File: config.mk
export PLATFORM = ihp-sg13g2
export DESIGN_NAME = entrada_operandos
export DESIGN_NICKNAME = d
export VERILOG_FILES = /design/src/rtl/entrada_operandos_pkg.sv /design/src/rtl/entrada_operandos_filtro_botao.sv /design/src/rtl/entrada_operandos.sv
export SDC_FILE = /design/constraint.sdc
export NUM_CORES = 1
export LEC_CHECK = 0
export CAP_MARGIN = 20
export CORE_UTILIZATION = 30
export DETAILED_ROUTE_END_ITERATION = 8
export DONT_BUFFER_PORTS = 1
export PLACE_DENSITY_LB_ADDON = 0.25
export RECOVER_POWER = 50
export SETUP_SLACK_MARGIN = 0.1
export SYNTH_ARGS = -nofsm -noshare
export SYNTH_HDL_FRONTEND = slang
export SYNTH_SLANG_ARGS = --single-unit
export TNS_END_PERCENT = 50
File: constraint.sdc
create_clock -name clk -period 1.4 [get_ports clk]
set_input_delay 0.21 -clock clk [delete_from_list [all_inputs] [get_ports clk]]
set_output_delay 0.21 -clock clk [all_outputs]
set_load 0.03 [all_outputs]
File: src/rtl/entrada_operandos_pkg.sv
// entrada_operandos_pkg: shared phase encodings and default debounce length
package entrada_operandos_pkg;

    localparam logic [1:0] ESPERA_A    = 2'b00;
    localparam logic [1:0] ESPERA_B    = 2'b01;
    localparam logic [1:0] RESULTADO   = 2'b10;
    localparam logic [1:0] FASE_ILEGAL = 2'b11;

    localparam int DEBOUNCE_CYCLES_DEFAULT = 16;

endpackage

File: src/rtl/entrada_operandos_filtro_botao.sv
// filtro_botao: 2-FF synchroniser, debounce and rising-edge pulse for one raw button
module filtro_botao #(
    parameter int DEBOUNCE_CYCLES = 16
) (
    input  logic clk,
    input  logic rst,
    input  logic raw,
    output logic pulse
);

    localparam int CW = $clog2(DEBOUNCE_CYCLES) + 1;

    logic [1:0]    sync;
    logic          deb;
    logic          deb_q;
    logic [CW-1:0] cnt;

    // Level is accepted only after DEBOUNCE_CYCLES consecutive disagreeing samples
    always_ff @(posedge clk or posedge rst) begin
        if (rst) begin
            sync  <= '0;
            deb   <= 1'b0;
            deb_q <= 1'b0;
            cnt   <= '0;
        end else begin
            sync  <= {sync[0], raw};
            deb_q <= deb;
            if (sync[1] == deb)
                cnt <= '0;
            else if (cnt == CW'(DEBOUNCE_CYCLES - 1)) begin
                deb <= ~deb;
                cnt <= '0;
            end else
                cnt <= cnt + CW'(1);
        end
    end

    assign pulse = deb & ~deb_q;

endmodule

File: src/rtl/entrada_operandos.sv
// entrada_operandos: captures operand A then B from shared switches on ENTER presses
module entrada_operandos
    import entrada_operandos_pkg::*;
#(
    parameter int DEBOUNCE_CYCLES = DEBOUNCE_CYCLES_DEFAULT
) (
    input  logic       clk,
    input  logic       rst,
    input  logic [3:0] sw,
    input  logic       btn_enter,
    input  logic       btn_clear,
    output logic [3:0] op_a,
    output logic [3:0] op_b,
    output logic       valid,
    output logic [1:0] fase
);

    logic [3:0] sw_m;
    logic [3:0] sw_s;
    logic       enter_pulse;
    logic       clear_pulse;

    filtro_botao #(.DEBOUNCE_CYCLES(DEBOUNCE_CYCLES)) u_enter (
        .clk   (clk),
        .rst   (rst),
        .raw   (btn_enter),
        .pulse (enter_pulse)
    );

    filtro_botao #(.DEBOUNCE_CYCLES(DEBOUNCE_CYCLES)) u_clear (
        .clk   (clk),
        .rst   (rst),
        .raw   (btn_clear),
        .pulse (clear_pulse)
    );

    // Switch synchroniser plus operand FSM; clear (or an illegal phase) always wins over enter
    always_ff @(posedge clk or posedge rst) begin
        if (rst) begin
            sw_m  <= '0;
            sw_s  <= '0;
            op_a  <= '0;
            op_b  <= '0;
            valid <= 1'b0;
            fase  <= ESPERA_A;
        end else begin
            sw_m <= sw;
            sw_s <= sw_m;
            if (clear_pulse || fase == FASE_ILEGAL) begin
                op_a  <= '0;
                op_b  <= '0;
                valid <= 1'b0;
                fase  <= ESPERA_A;
            end else if (enter_pulse) begin
                case (fase)
                    ESPERA_A: begin
                        op_a <= sw_s;
                        fase <= ESPERA_B;
                    end
                    ESPERA_B: begin
                        op_b  <= sw_s;
                        valid <= 1'b1;
                        fase  <= RESULTADO;
                    end
                    default: begin
                        op_a  <= sw_s;
                        op_b  <= '0;
                        valid <= 1'b0;
                        fase  <= ESPERA_B;
                    end
                endcase
            end
        end
    end

endmodule
Word level (Yosys, flattened, before mapping):

Cells that the tools add are included.

* bitwise gates (word level): 8
* eq/ne operators: 8
* $add $sub $neg: 2
* reductions and logical operators: 7
* multiplexer cells: 16

Operators by type and width (count)
* 4-bit two-way mux: 5
* 5-bit two-way mux: 4
* 5-bit by 1-bit adder with 5-bit output, second input constant: 2
* 5-bit by 4-bit equality test with 1-bit output, second input constant: 2
* 4-bit one-hot mux with 2 select lines: 1
* 2-bit AND reduction: 4
* 2-bit two-way mux: 3
* 1-bit NOT: 6
* 2-bit != test, second input constant: 2
* 1-bit bitwise AND: 2
* 1-bit equality test: 2
* 2-bit by 1-bit equality test with 1-bit output, second input constant: 1
* 2-bit equality test, second input constant: 1
* 2-bit zero test: 1
* 1-bit two-way mux: 2
* 1-bit one-hot mux with 2 select lines: 1
* 2-bit nonzero test: 1
* 1-bit logical OR: 1

* logic and storage cells: 55
* flip-flop bits (word level): 37
* output and inout bits: 11
* bits of input ports: 8

Longest topological paths before layout:

Gate-level depths: netlist (run 1).

* word-level depth: 5
* depth in mapped cells: 4
* mapped depth without buffers: 3

Cells and area by module:

Synthesis (run 1) repeated with hierarchy kept, for this count alone.

* cells, all modules: 112
* area, all modules: 2603.6 um^2

By module, submodules not included
* entrada_operandos: instances 1, area an instance 1369.8 um^2, cells each 60, seq. area each 930.8 um^2
* filtro_botao: instances 2, area an instance 616.9 um^2, cells each 26, seq. area each 440.9 um^2

Worst setup path before layout (run 1):

No wires, ideal clock.

* kind: reg2reg
* from: reg fase[0]
* to: reg op_b[0]
* path slack: 0.602 ns
* period minus slack after synthesis: 0.798 ns
* stages on the path, launching flop included: 4
* setup time: 0.122 ns
* arrival time: 0.676 ns
* required time: 1.278 ns
* buffers on the path: 0
* cell sequence: dfrbpq_1 nor2b_2 nand4_1 nand3_1

* longest elaborated chain between the ends: 4
* elaborated cells on any way between the ends: 10
* classes of those cells: eq/ne (3); mux (3); reduce/logical (4)

Ends and longest elaborated chain
* start: declaration: RTL line entrada_operandos.sv:15 `output logic [1:0] fase`
* start signal: assignment: RTL line entrada_operandos.sv:45 `fase <= ESPERA_A;`
* start signal: assignment: RTL line entrada_operandos.sv:53 `fase <= ESPERA_A;`
* start signal: assignment: RTL line entrada_operandos.sv:58 `fase <= ESPERA_B;`
* 2-bit by 1-bit equality test with 1-bit output, or another cell as far along: RTL line entrada_operandos.sv:55 `case (fase)`
* 4-bit one-hot mux with 2 select lines or 1-bit logical OR (tied branches): RTL line entrada_operandos.sv:55, entrada_operandos.sv:49
* 4-bit two-way mux, or another cell as far along: RTL line entrada_operandos.sv:54 `end else if (enter_pulse) begin`
* 4-bit two-way mux or 2-bit AND reduction (tied branches)
* end signal: assignment: RTL line entrada_operandos.sv:61 `op_b <= sw_s;`
* end: declaration: RTL line entrada_operandos.sv:13 `output logic [3:0] op_b,`

Several ways; a longest one is shown, not always the timed one. The select of a mux whose other input is x is not followed.
A chain may end at the register's enable or synchronous reset.

Worst setup path after layout (run 1):

* from: reg fase[1]
* to: reg op_a[1]

* longest elaborated chain between the ends: 4
* elaborated cells on any way between the ends: 7
* classes of those cells: eq/ne (3); mux (1); reduce/logical (3)

Ends and longest elaborated chain
* 2-bit equality test: RTL line entrada_operandos.sv:49 `if (clear_pulse || fase == FASE_ILEGAL) begin`
* 1-bit logical OR: RTL line entrada_operandos.sv:49
* 2-bit != test (no line) or 2-bit nonzero test (tied branches)
* 2-bit AND reduction (no line)
* end signal: assignment: RTL line entrada_operandos.sv:57 `op_a <= sw_s;`
* end signal: assignment: RTL line entrada_operandos.sv:66 `op_a <= sw_s;`
* end: declaration: RTL line entrada_operandos.sv:12 `output logic [3:0] op_a,`

Several ways; a longest one is shown, not always the timed one.

==> results of run 1 <==
-- report_power, final --
group | switching (mW) | total [mW] | internal, mW
registers | 0.0168 | 1.45 | 1.43
logic | 0.0257 | 0.0482 | 0.0225
clock network | 0.228 | 0.470 | 0.241
-- cells by family after synthesis --
group / count (synthesis)
simple gates: 52
flops: 37
buf+inv: 7
xor+xnor: 8
compound gates: 13
mux: 2
-- stage by stage --
step                hold slack [ns]  instances  setup WS (ns)
CTS                       0.0005981        138         0.4794
global placement             0.1841        126         0.5065
finish                       0.1946        144         0.4923
floorplan                    0.1836        119         0.3391
detailed placement           0.1842        126         0.4880
global route                 0.1968        144         0.4051
-- cell usage in the layout (no fill, tap or decap), drive strengths merged, types with 6 or more instances in the layout --
cell type and instances:
buf 20, o21ai 6, inv 6, dfrbpq 37, dlygate4sd3 6, nand3 12
a21oi 7, nor2 10, nand4 15
-- layout make-up --
| class | instances | area share |
|---|---|---|
| clock buffer | 9 | 0.04483 |
| clock inverter | 3 | 0.005604 |
| inverter | 3 | 0.005604 |
| multi-input combinational | 75 | 0.2609 |
| sequential | 37 | 0.6220 |
| timing repair buffer | 17 | 0.06102 |
-- critical path: stages (launching register included) --
cell,delay [ns]
sg13g2_dfrbpq_1,0.32
sg13g2_inv_1,0.19
sg13g2_o21ai_1,0.20
sg13g2_a21oi_1,0.07
-- final timing paths --
| check | slack, ns | start | cells after the start | to |
|---|---|---|---|---|
| hold / removal | 0.19 | sw_m[1]$_DFF_PP0_ | 0 | sw_s[1]$_DFF_PP0_ |
| setup reg to reg | 0.49 | fase[1]$_DFFE_PP0P_ | 3 | op_a[1]$_DFFE_PP0P_ |
| max in group asynchronous | 0.77 | rst | 3 | op_a[1]$_DFFE_PP0P_ |
| hold reg to reg | 0.19 | sw_m[1]$_DFF_PP0_ | 0 | sw_s[1]$_DFF_PP0_ |
| min in group asynchronous | 0.26 | rst | 1 | u_enter.deb$_DFFE_PP0P_ |
| setup / recovery | 0.49 | fase[1]$_DFFE_PP0P_ | 3 | op_a[1]$_DFFE_PP0P_ |
-- routing by layer --
layer	up-vias	global-route usage	wire length [µm]
Metal5	-	0	0
Metal4	0	0	58
Metal3	18	0.05854	1863
Metal2	438	0.07464	1692
Metal1	499	-	-
-- sequential cells by signal, summed over array words and instances (netlist names) --
name and flops:
u_clear.cnt 5, u_enter.cnt 5, op_a 4, op_b 4
sw_m 4, sw_s 4, fase 2, u_clear.sync 2
u_enter.sync 2, u_clear.deb 1, u_clear.deb_q 1, u_enter.deb 1
u_enter.deb_q 1, valid 1
==> flow_summary.rst, run 1 <==
.. list-table::
   :header-rows: 1

   * - Metric
     - Value
   * - Number of synthesized register bits
     - 37
   * - List of most frequent post-synthesis cells
     - 37 x sg13g2_dfrbpq_1, 15 x sg13g2_nand4_1, 12 x sg13g2_nand3_1
   * - Outcome
     - finished, final reports clean
   * - Antenna viol nets, final
     - 0
   * - Post-layout min period
     - between 0.9 and 1 ns
   * - Initial core utilization
     - 0.3134
   * - Per-instance average area after synthesis
     - roughly 22 µm²
   * - Global placer's final weighted congestion
     - roughly 0.48
   * - Critical path fanouts, max
     - 7
   * - Post-DP HPWL
     - between 2000 and 3000 µm
   * - Multiplexer area fraction after synthesis
     - 0.01425
   * - Residual DRC
     - 0
   * - CTS Hold Buffers Added
     - 0
   * - Post-route cell area
     - around 2900 µm²
   * - Syn Nets
     - 127
   * - Library cell with the largest summed area after synthesis
     - sg13g2_dfrbpq_1
   * - Crit Path Category
     - flop to flop
   * - Setup crit end kind
     - flop
   * - Clock input transition at the sequential cells of the worst setup and hold paths
     - 0.04 ns
   * - CP startpoint kind
     - flop
   * - Pins over their fanout limit
     - 0
   * - Aggregate global-route resource usage
     - 0.03290
   * - Final Net Count
     - between 150 and 200
   * - Most frequent cell after synthesis
     - sg13g2_dfrbpq_1
   * - Number of primary I/O pins
     - 19
   * - Area growth from synthesis to layout
     - 8.955%
   * - Port Buffer Count
     - 0
   * - Total placed instance area
     - 2669 µm²
   * - Final max-slew violation count
     - 0
   * - Die span in x
     - between 100 and 150 µm
   * - Area taken by flip-flops and latches
     - about 1800 µm²
   * - Std-Cell Rows
     - 24
   * - Number of buffers added by the clock tree synthesis step
     - 9
   * - Via density per instance
     - around 6.6
   * - Depth of the CTS H-tree
     - 3
   * - Synthesis warning total
     - 1
   * - Total number of vias
     - between 900 and 1000
   * - Number of detailed-route iterations in the first pass
     - 4
   * - Wire length of the first global-routing pass
     - 5724 µm
   * - Dominant combinational cell family by area after synthesis
     - simple AND/OR/NAND/NOR gates
   * - Maximum number of pins on one net before global-route repair
     - 9
   * - Transition time at the pin with the least slew margin
     - 0.2231 ns
   * - Class of the worst hold path
     - flop to flop
   * - Area of the die
     - ~17000 µm²
   * - RSZ-0062 raised after global routing
     - false
   * - Distinct cell type count after synthesis
     - 20
   * - Cell types occupying the most area after synthesis
     - sg13g2_dfrbpq_1 68%, sg13g2_nand4_1 6.1%, sg13g2_nand3_1 4.1%
   * - Area share of the largest cell type after synthesis
     - 0.6777
   * - End-of-flow core utilization
     - 0.3414
   * - Area share of xor/xnor cells in the synthesized design
     - 0.04342
   * - Post-CTS setup repair buffer count
     - 0
   * - Power per standard cell area
     - slightly below 700 nW/µm²
   * - Share of layout cells above drive strength 1
     - 0.09028
   * - Diode insertion count for antenna repair
     - 0
   * - Total Power
     - between 1.5 and 2 mW
   * - Relative slew slack
     - 0.9110
   * - Cell at the root of the clock tree
     - sg13g2_buf_4
   * - Part of the Yosys area used for sequential elements
     - 0.6777
   * - TNS Setup
     - 0 ns
   * - Residual overflow from global routing
     - 0
   * - Clk Latency, worst-skew pair
     - about 0.22 ns
   * - Post-synthesis cell count
     - between 100 and 150
   * - 1st-iter DRT viols
     - 33
   * - Floorplan die height
     - roughly 130 µm
   * - Number of clock sinks
     - 37
   * - Tapcells
     - 0
   * - Period utilization
     - 0.6484
   * - Area of the placeable core
     - 8535 µm²
   * - Post-Route WL
     - around 3600 µm
   * - Area used by multi-input combinational logic
     - between 700 and 800 µm²
   * - Count of filler cells inserted in the layout
     - around 540
   * - Mean routed wirelength per cell
     - around 25 µm
   * - Summed instance area of the synthesized netlist
     - about 2700 µm²
   * - Via count of the first global-routing pass
     - a little over 900
   * - Final Setup Violations
     - 0
   * - Leakage Power
     - roughly 370 nW
   * - Share of the synthesized area in compound gates (AO/OA/AOI/OAI)
     - 0.04410
   * - Clock tree from TritonCTS
     - built
   * - Most used DFF post-synth
     - sg13g2_dfrbpq_1
   * - Peak VDD IR
     - about 0.0045 V
   * - Longest Clk Path Bufs
     - 2
   * - Clock skew after layout
     - about 0.0063 ns
   * - Initial antenna violation count
     - 0
   * - # resized after CTS
     - 0
   * - Critical path data arrival time
     - 1.00 ns
   * - Final Hold Violating Endpoints
     - 0
   * - Maxcap violations
     - 0
   * - Simple-gate share of the synthesized area
     - 0.1825
   * - Data required time at the worst endpoint
     - roughly 1.5 ns
   * - Max Fclk
     - approximately 1100 MHz
Power figures use the tool's default switching activity.
==> inputs of run 2 (changes only) <==
==> constraint.sdc (replaced) <==
create_clock -name clk -period 0.8 [get_ports clk]
set_input_delay 0.12 -clock clk [delete_from_list [all_inputs] [get_ports clk]]
set_output_delay 0.12 -clock clk [all_outputs]
set_load 0.03 [all_outputs]
==> flow_summary.rst, run 2 (synthesis gave the netlist of run 1 again) <==
.. list-table::
   :header-rows: 1

   * - Metric
     - Value
   * - Number of primary I/O pins
     - 19 (unchanged)
   * - Period utilization
     - 0.9230 (+0.2747)
   * - Peak VDD IR
     - 0.005980 V (+32%)
   * - Die span in x
     - 129.4 µm (unchanged)
   * - Longest Clk Path Bufs
     - 2 (unchanged)
   * - Tapcells
     - 0 (unchanged)
   * - Class of the worst hold path
     - flop to flop
   * - Std-Cell Rows
     - 24 (unchanged)
   * - Leakage Power
     - 344.7 nW (-6.0%)
   * - Most common library cell in the layout ignoring fill and taps
     - sg13g2_buf_1
   * - Share of layout cells above drive strength 1
     - 0.2597 (+0.1694)
   * - Initial core utilization
     - 0.3134 (unchanged)
   * - Mean routed wirelength per cell
     - 22.72 µm (-9.5%)
   * - Metal2 global-route usage
     - 0.09294 (+0.01830)
   * - Hold Path Origin
     - u_clear.sync[0]$_DFF_PP0_
   * - Clock input transition at the sequential cells of the worst setup and hold paths
     - 0.05 ns (about the same)
   * - Total placed instance area
     - 2854 µm² (+6.9%)
   * - Critical path data arrival time
     - 0.84 ns (-0.16 ns)
   * - Number of detailed-route iterations in the first pass
     - 4 (unchanged)
   * - Max Fclk
     - 1354 MHz (+23%)
   * - Routed length on Metal2
     - 2143 µm (+27%)
   * - Clock tree from TritonCTS
     - built
   * - Depth of the most critical reg-to-reg path
     - 5 (+2)
   * - Hold Path Sink
     - u_clear.sync[1]$_DFF_PP0_
   * - Internal reg-to-reg setup slack
     - 0.06 ns (-0.43 ns)
   * - Number of buffers added by the clock tree synthesis step
     - 9 (unchanged)
   * - Clock skew after layout
     - 0.007608 ns (+0.001337 ns)
   * - Area of the die
     - 16750 µm² (unchanged)
   * - Aggregate global-route resource usage
     - 0.03807 (+0.005171)
   * - Post-route cell area
     - 3358 µm² (+15%)
   * - Diode insertion count for antenna repair
     - 0 (unchanged)
   * - Commonest cells after routing, fill and taps aside
     - 31 x sg13g2_buf_1, 24 x sg13g2_dfrbpq_1, 15 x sg13g2_nand4_1
   * - Metal4 usage in global routing
     - 0 (unchanged)
   * - Post-Route WL
     - 4112 µm (+14%)
   * - Via count of the first global-routing pass
     - 1116 (+20%)
   * - Post-DP HPWL
     - 2922 µm (+11%)
   * - Count of filler cells inserted in the layout
     - 525 (-1.9%)
   * - Total number of vias
     - 1049 (+9.8%)
   * - Initial antenna violation count
     - 0 (unchanged)
   * - TNS Setup
     - 0 ns (unchanged)
   * - Setup crit end kind
     - flop
   * - Area of the placeable core
     - 8535 µm² (unchanged)
   * - Final max-slew violation count
     - 0 (unchanged)
   * - RSZ-0062 raised after global routing
     - true
   * - Outcome
     - finished, final reports clean
   * - Transition time at the pin with the least slew margin
     - 0.2192 ns (-0.003924 ns)
   * - Maximum number of pins on one net before global-route repair
     - 9 (unchanged)
   * - Power per standard cell area
     - 1041 nW/µm² (+54%)
   * - Floorplan die height
     - 129.4 µm (unchanged)
   * - CP startpoint kind
     - flop
   * - Depth of the CTS H-tree
     - 3 (unchanged)
   * - GR Layer Usage Metal3
     - 0.06271 (+0.004166)
   * - Global routing's busiest layer
     - Metal2
   * - Final Net Count
     - 188 (+25%)
   * - Wire length of the first global-routing pass
     - 6760 µm (+18%)
   * - Wire length on Metal3
     - 1883 µm (+1.1%)
   * - Critical path fanouts, max
     - 7 (unchanged)
   * - Global placer's final weighted congestion
     - 0.4731 (-0.96%)
   * - Number of clock sinks
     - 37 (unchanged)
   * - Final Hold Violating Endpoints
     - 0 (unchanged)
   * - Depth of the worst hold-timing path
     - 0 (unchanged)
   * - Crit Path Category
     - flop to flop
   * - Data required time at the worst endpoint
     - 0.90 ns (-0.59 ns)
   * - Residual overflow from global routing
     - 0 (unchanged)
   * - Pins over their fanout limit
     - 0 (unchanged)
   * - Reg2reg end
     - op_a[2]$_DFFE_PP0P_
   * - Relative slew slack
     - 0.9126 (+0.001565)
   * - Detail Route Metal4 WL
     - 84 µm (+45%)
   * - 1st-iter DRT viols
     - 75 (+130%)
   * - Post-layout min period
     - 0.7384 ns (-0.1693 ns)
   * - Residual DRC
     - 0 (unchanged)
   * - Clk Latency, worst-skew pair
     - 0.23 ns (about the same)
   * - Via density per instance
     - 5.796 (-13%)
   * - Final Setup Violations
     - 0 (unchanged)
   * - Antenna viol nets, final
     - 0 (unchanged)
   * - Area growth from synthesis to layout
     - 25.58%
   * - Port Buffer Count
     - 0 (unchanged)
   * - Maxcap violations
     - 0 (unchanged)
   * - Cell at the root of the clock tree
     - sg13g2_buf_4
   * - Biggest registers after layout
     - u_clear.cnt x5, u_enter.cnt x5
   * - FF-to-FF Start
     - u_enter.deb$_DFFE_PP0P_
==> run 2: changes by cell type in the layout (fill, tap and decap cells not counted), moves of 2 or more <==
cell,before,now
sg13g2_dfrbpq_1,37,24
sg13g2_buf_1,11,31
sg13g2_inv_1,6,4
sg13g2_buf_8,0,7
sg13g2_inv_2,0,2
sg13g2_buf_2,0,9
sg13g2_dfrbpq_2,0,13
==> run 2: report_power, final <==
group / internal, mW / switching [mW] / total, mW
clock network: 0.423 / 0.423 / 0.847
registers: 2.51 / 0.0183 / 2.53
logic: 0.0589 / 0.0631 / 0.122
==> run 2: how the worst max path moves through the flow <==
stage / from / end / slack, ns / cells after the start
5_1_grt: u_enter.deb$_DFFE_PP0P_ / valid$_DFFE_PP0P_ / 0.007 / 4
2_1_floorplan: fase[0]$_DFFE_PP0P_ / op_b[0]$_DFFE_PP0P_ / 0.002 / 3
3_3_place_gp: u_enter.deb$_DFFE_PP0P_ / op_b[1]$_DFFE_PP0P_ / 0.03 / 4
3_5_place_dp: u_enter.deb$_DFFE_PP0P_ / op_b[2]$_DFFE_PP0P_ / 0.02 / 4
4_1_cts: u_enter.cnt[0]$_DFF_PP0_ / u_enter.deb$_DFFE_PP0P_ / 0.06 / 3
6_report: u_enter.deb$_DFFE_PP0P_ / op_a[2]$_DFFE_PP0P_ / 0.06 / 5
==> run 2: area by class of cell <==
cell class	instances	area, µm²	share of cell area
sequential	37	1836	0.5467
timing repair buffer	54	584.2	0.1740
multi-input combinational	75	771.1	0.2296
clock inverter	3	16.33	0.004862
inverter	3	19.96	0.005943
clock buffer	9	130.6	0.03890
==> run 2: stage by stage <==
stage | total power [mW] | hold slack (ns) | setup WS [ns] | cells | util
after floorplan | 2.602 | 0.1522 | 0.002144 | 119 | -
after global placement | 2.634 | 0.1524 | 0.03497 | 148 | 0.3344
after detailed placement | 2.640 | 0.1524 | 0.01860 | 148 | 0.3344
after CTS | 3.521 | 0.1710 | 0.05780 | 175 | 0.3814
after global routing | 3.625 | 0.2021 | 0.007379 | 181 | 0.3935
final | 3.497 | 0.1925 | 0.06157 | 181 | 0.3935
==> run 2: worst max-delay path: stages (launching register included) <==
cell             delay, ns
sg13g2_dfrbpq_2       0.20
sg13g2_buf_1          0.08
sg13g2_nand2b_2       0.08
sg13g2_buf_8          0.10
sg13g2_o21ai_1        0.09
sg13g2_a21oi_1        0.07
==> run 2: routing by layer <==
metal	vias up	share of wire
Metal3	22	0.46
Metal1	574	-
Metal2	453	0.52
Metal5	-	0
Metal4	0	0.020
==> run 2: repair_timing <==
action | 4_1_cts | 5_1_grt
setup endpoints to repair | 28 | 32
pin swaps | 18 | 14
endpoints found under the hold margin | 6 | 0
setup buffers | 9 | 6
hold buffers | 6 | 0
gates resized for setup | 26 | 14
==> inputs of run 3 (changes only) <==
==> constraint.sdc (replaced) <==
create_clock -name clk -period 0.8 [get_ports clk]
set_input_delay 0.08 -clock clk [delete_from_list [all_inputs] [get_ports clk]]
set_output_delay 0.08 -clock clk [all_outputs]
set_load 0.03 [all_outputs]
==> flow_summary.rst, run 3 (synthesis gave the netlist of run 1 again) <==
.. list-table::
   :header-rows: 1

   * - Metric
     - Value
   * - Setup WS pre-CTS
     - 0.02139 ns (+0.002790 ns)
   * - Total number of vias
     - 1057 (+0.76%)
   * - Initial core utilization
     - 0.3134 (unchanged)
   * - Initial antenna violation count
     - 0 (unchanged)
   * - Antenna viol nets, final
     - 0 (unchanged)
   * - Transition time at the pin with the least slew margin
     - 0.2215 ns (+0.002310 ns)
   * - Aggregate global-route resource usage
     - 0.03769 (-0.0003738)
   * - Final max-slew violation count
     - 0 (unchanged)
   * - Number of primary I/O pins
     - 19 (unchanged)
   * - Total Power
     - 3.477 mW (-0.56%)
   * - Net switching component of the power
     - 0.4942 mW (-2.1%)
   * - Area of the placeable core
     - 8535 µm² (unchanged)
   * - Clock tree from TritonCTS
     - built
   * - Post-DP HPWL
     - 2884 µm (-1.3%)
   * - Period utilization
     - 0.9264 (+0.003351)
   * - Worst hold slack
     - 0.1938 ns (+0.001304 ns)
   * - Share of layout cells above drive strength 1
     - 0.2011 (-0.05855)
   * - Area growth from synthesis to layout
     - 22.12%
   * - Area of the die
     - 16750 µm² (unchanged)
   * - Via density per instance
     - 5.905 (+1.9%)
   * - Outcome
     - finished, final reports clean
   * - Fraction of power consumed by the clock network
     - 0.241 (about the same)
   * - Residual overflow from global routing
     - 0 (unchanged)
   * - Global placer's final weighted congestion
     - 0.4733 (about the same)
   * - Relative slew slack
     - 0.9117 (-0.0009210)
   * - Residual DRC
     - 0 (unchanged)
   * - Global routing's busiest layer
     - Metal2
   * - Via count of the first global-routing pass
     - 1100 (-1.4%)
   * - Metal2 global-route usage
     - 0.09551 (+0.002574)
   * - Final Setup Violations
     - 0 (unchanged)
   * - Metal4 usage in global routing
     - 0 (unchanged)
   * - Final critical-path setup slack
     - 0.05889 ns (-0.002681 ns)
   * - Final Hold Violating Endpoints
     - 0 (unchanged)
   * - Std-Cell Rows
     - 24 (unchanged)
   * - Internal portion of total power
     - 2.983 mW (-0.31%)
   * - Clock skew after layout
     - 0.006760 ns (-0.0008476 ns)
   * - Mean routed wirelength per cell
     - 22.31 µm (-1.8%)
   * - Biggest registers after layout
     - u_clear.cnt x5, u_enter.cnt x5
   * - Count of filler cells inserted in the layout
     - 521 (-0.76%)
   * - Most common library cell in the layout ignoring fill and taps
     - sg13g2_buf_1
   * - Maxcap violations
     - 0 (unchanged)
   * - Number of buffers added by the clock tree synthesis step
     - 9 (unchanged)
   * - Fraction of power consumed by sequential logic
     - 0.726 (+0.003)
   * - Wire length of the first global-routing pass
     - 6616 µm (-2.1%)
   * - Critical path data arrival time
     - 0.85 ns (about the same)
   * - Port Buffer Count
     - 0 (unchanged)
   * - Data required time at the worst endpoint
     - 0.90 ns (about the same)
   * - Final Net Count
     - 186 (-1.1%)
   * - Number of detailed-route iterations in the first pass
     - 4 (unchanged)
   * - Net switching fraction of the power
     - 0.1421 (-0.002187)
   * - Maximum number of pins on one net before global-route repair
     - 9 (unchanged)
   * - Floorplan die height
     - 129.4 µm (unchanged)
   * - Depth of the most critical reg-to-reg path
     - 4 (-1)
   * - Power per standard cell area
     - 1065 nW/µm² (+2.3%)
   * - Depth of the CTS H-tree
     - 3 (unchanged)
   * - Clk Latency, worst-skew pair
     - 0.23 ns (about the same)
   * - Post-route cell area
     - 3266 µm² (-2.8%)
   * - Die span in x
     - 129.4 µm (unchanged)
   * - Clock input transition at the sequential cells of the worst setup and hold paths
     - 0.05 ns (about the same)
   * - Max Fclk
     - 1349 MHz (-0.36%)
   * - 1st-iter DRT viols
     - 86 (+15%)
   * - FF-to-FF Start
     - u_enter.deb$_DFFE_PP0P_
   * - Pins over their fanout limit
     - 0 (unchanged)
   * - Cell at the root of the clock tree
     - sg13g2_buf_4
   * - Post-layout min period
     - 0.7411 ns (+0.002680 ns)
   * - Number of clock sinks
     - 37 (unchanged)
   * - Class of the worst hold path
     - input pin to async pin
   * - Total placed instance area
     - 2852 µm² (about the same)
   * - Longest Clk Path Bufs
     - 2 (unchanged)
   * - Setup crit end kind
     - flop
   * - Leakage Power
     - 351.4 nW (+1.9%)
   * - Diode insertion count for antenna repair
     - 0 (unchanged)
   * - Post-Route WL
     - 3994 µm (-2.9%)
   * - Crit Path Category
     - flop to flop
   * - Peak VDD IR
     - 0.004751 V (-21%)
   * - Combinational share of power
     - 0.033 (-0.002)
   * - Commonest cells after routing, fill and taps aside
     - 36 x sg13g2_buf_1, 28 x sg13g2_dfrbpq_1, 15 x sg13g2_nand4_1
   * - Tapcells
     - 0 (unchanged)
   * - Critical path fanouts, max
     - 8 (+1)
   * - CP startpoint kind
     - flop
   * - GR Layer Usage Metal3
     - 0.05942 (-0.003289)
   * - Internal reg-to-reg setup slack
     - 0.06 ns (about the same)
   * - RSZ-0062 raised after global routing
     - true
   * - Reg2reg end
     - op_b[2]$_DFFE_PP0P_
run 3: cell types whose count changed in the layout (fill, tap and decap cells not counted), sizes merged:
cell and delta:
buf -2
run 3: cell type report:
| type | count | area, µm² | area share |
|---|---|---|---|
| multi-input cells | 75 | 771.1 | 0.2361 |
| flip-flops and latches | 37 | 1829 | 0.5600 |
| clock buffers | 9 | 130.6 | 0.04000 |
| clock inverters | 3 | 16.33 | 0.005000 |
| repair buffers | 52 | 499.0 | 0.1528 |
| inverters | 3 | 19.96 | 0.006111 |
run 3: metrics by stage:
step,TNS [ns],std cells,utilization
floorplan,0,119,-
global placement,0,148,0.3342
detailed placement,0,148,0.3342
CTS,0,174,0.3756
global route,-0.01287,179,0.3827
finish,0,179,0.3827
run 3: worst max-delay path: stages (launching register included):
cell and delay [ns]:
sg13g2_dfrbpq_2 0.20, sg13g2_nor2b_2 0.15, sg13g2_buf_8 0.11, sg13g2_nand4_1 0.10, sg13g2_nand3_1 0.06
run 3: worst max path at each step:
stage,startpoint,endpoint,slack [ns],depth (start not counted)
2_1_floorplan,fase[0]$_DFFE_PP0P_,op_b[0]$_DFFE_PP0P_,0.002,3
3_3_place_gp,u_enter.deb$_DFFE_PP0P_,op_b[1]$_DFFE_PP0P_,0.04,4
3_5_place_dp,u_enter.deb$_DFFE_PP0P_,op_b[2]$_DFFE_PP0P_,0.02,4
4_1_cts,u_enter.cnt[0]$_DFF_PP0_,u_enter.deb$_DFFE_PP0P_,0.06,3
5_1_grt,u_enter.deb$_DFFE_PP0P_,valid$_DFFE_PP0P_,-0.01,4
6_report,u_enter.deb$_DFFE_PP0P_,op_b[2]$_DFFE_PP0P_,0.06,4
run 3: power by group through the flow:
stage | Combinational [mW] | Clock (mW) | Sequential [mW]
floorplan | 0.0498 | 0 | 2.55
global placement | 0.0847 | 0 | 2.55
detailed placement | 0.0878 | 0 | 2.55
CTS | 0.109 | 0.871 | 2.53
global route | 0.130 | 0.950 | 2.52
finish | 0.115 | 0.838 | 2.52
run 3: repair_timing:
item	CTS	global route
gates resized for setup	14	9
setup endpoints to repair	21	29
pin swaps	17	10
hold endpoints to repair	6	0
setup buffers	8	5
hold buffers	6	0
run 3: metal layers:
layer	wire length [µm]	vias up	part of all wire
Metal5	0	-	0
Metal4	95	0	0.024
Metal3	1867	17	0.47
Metal2	2031	472	0.51
Metal1	-	568	-
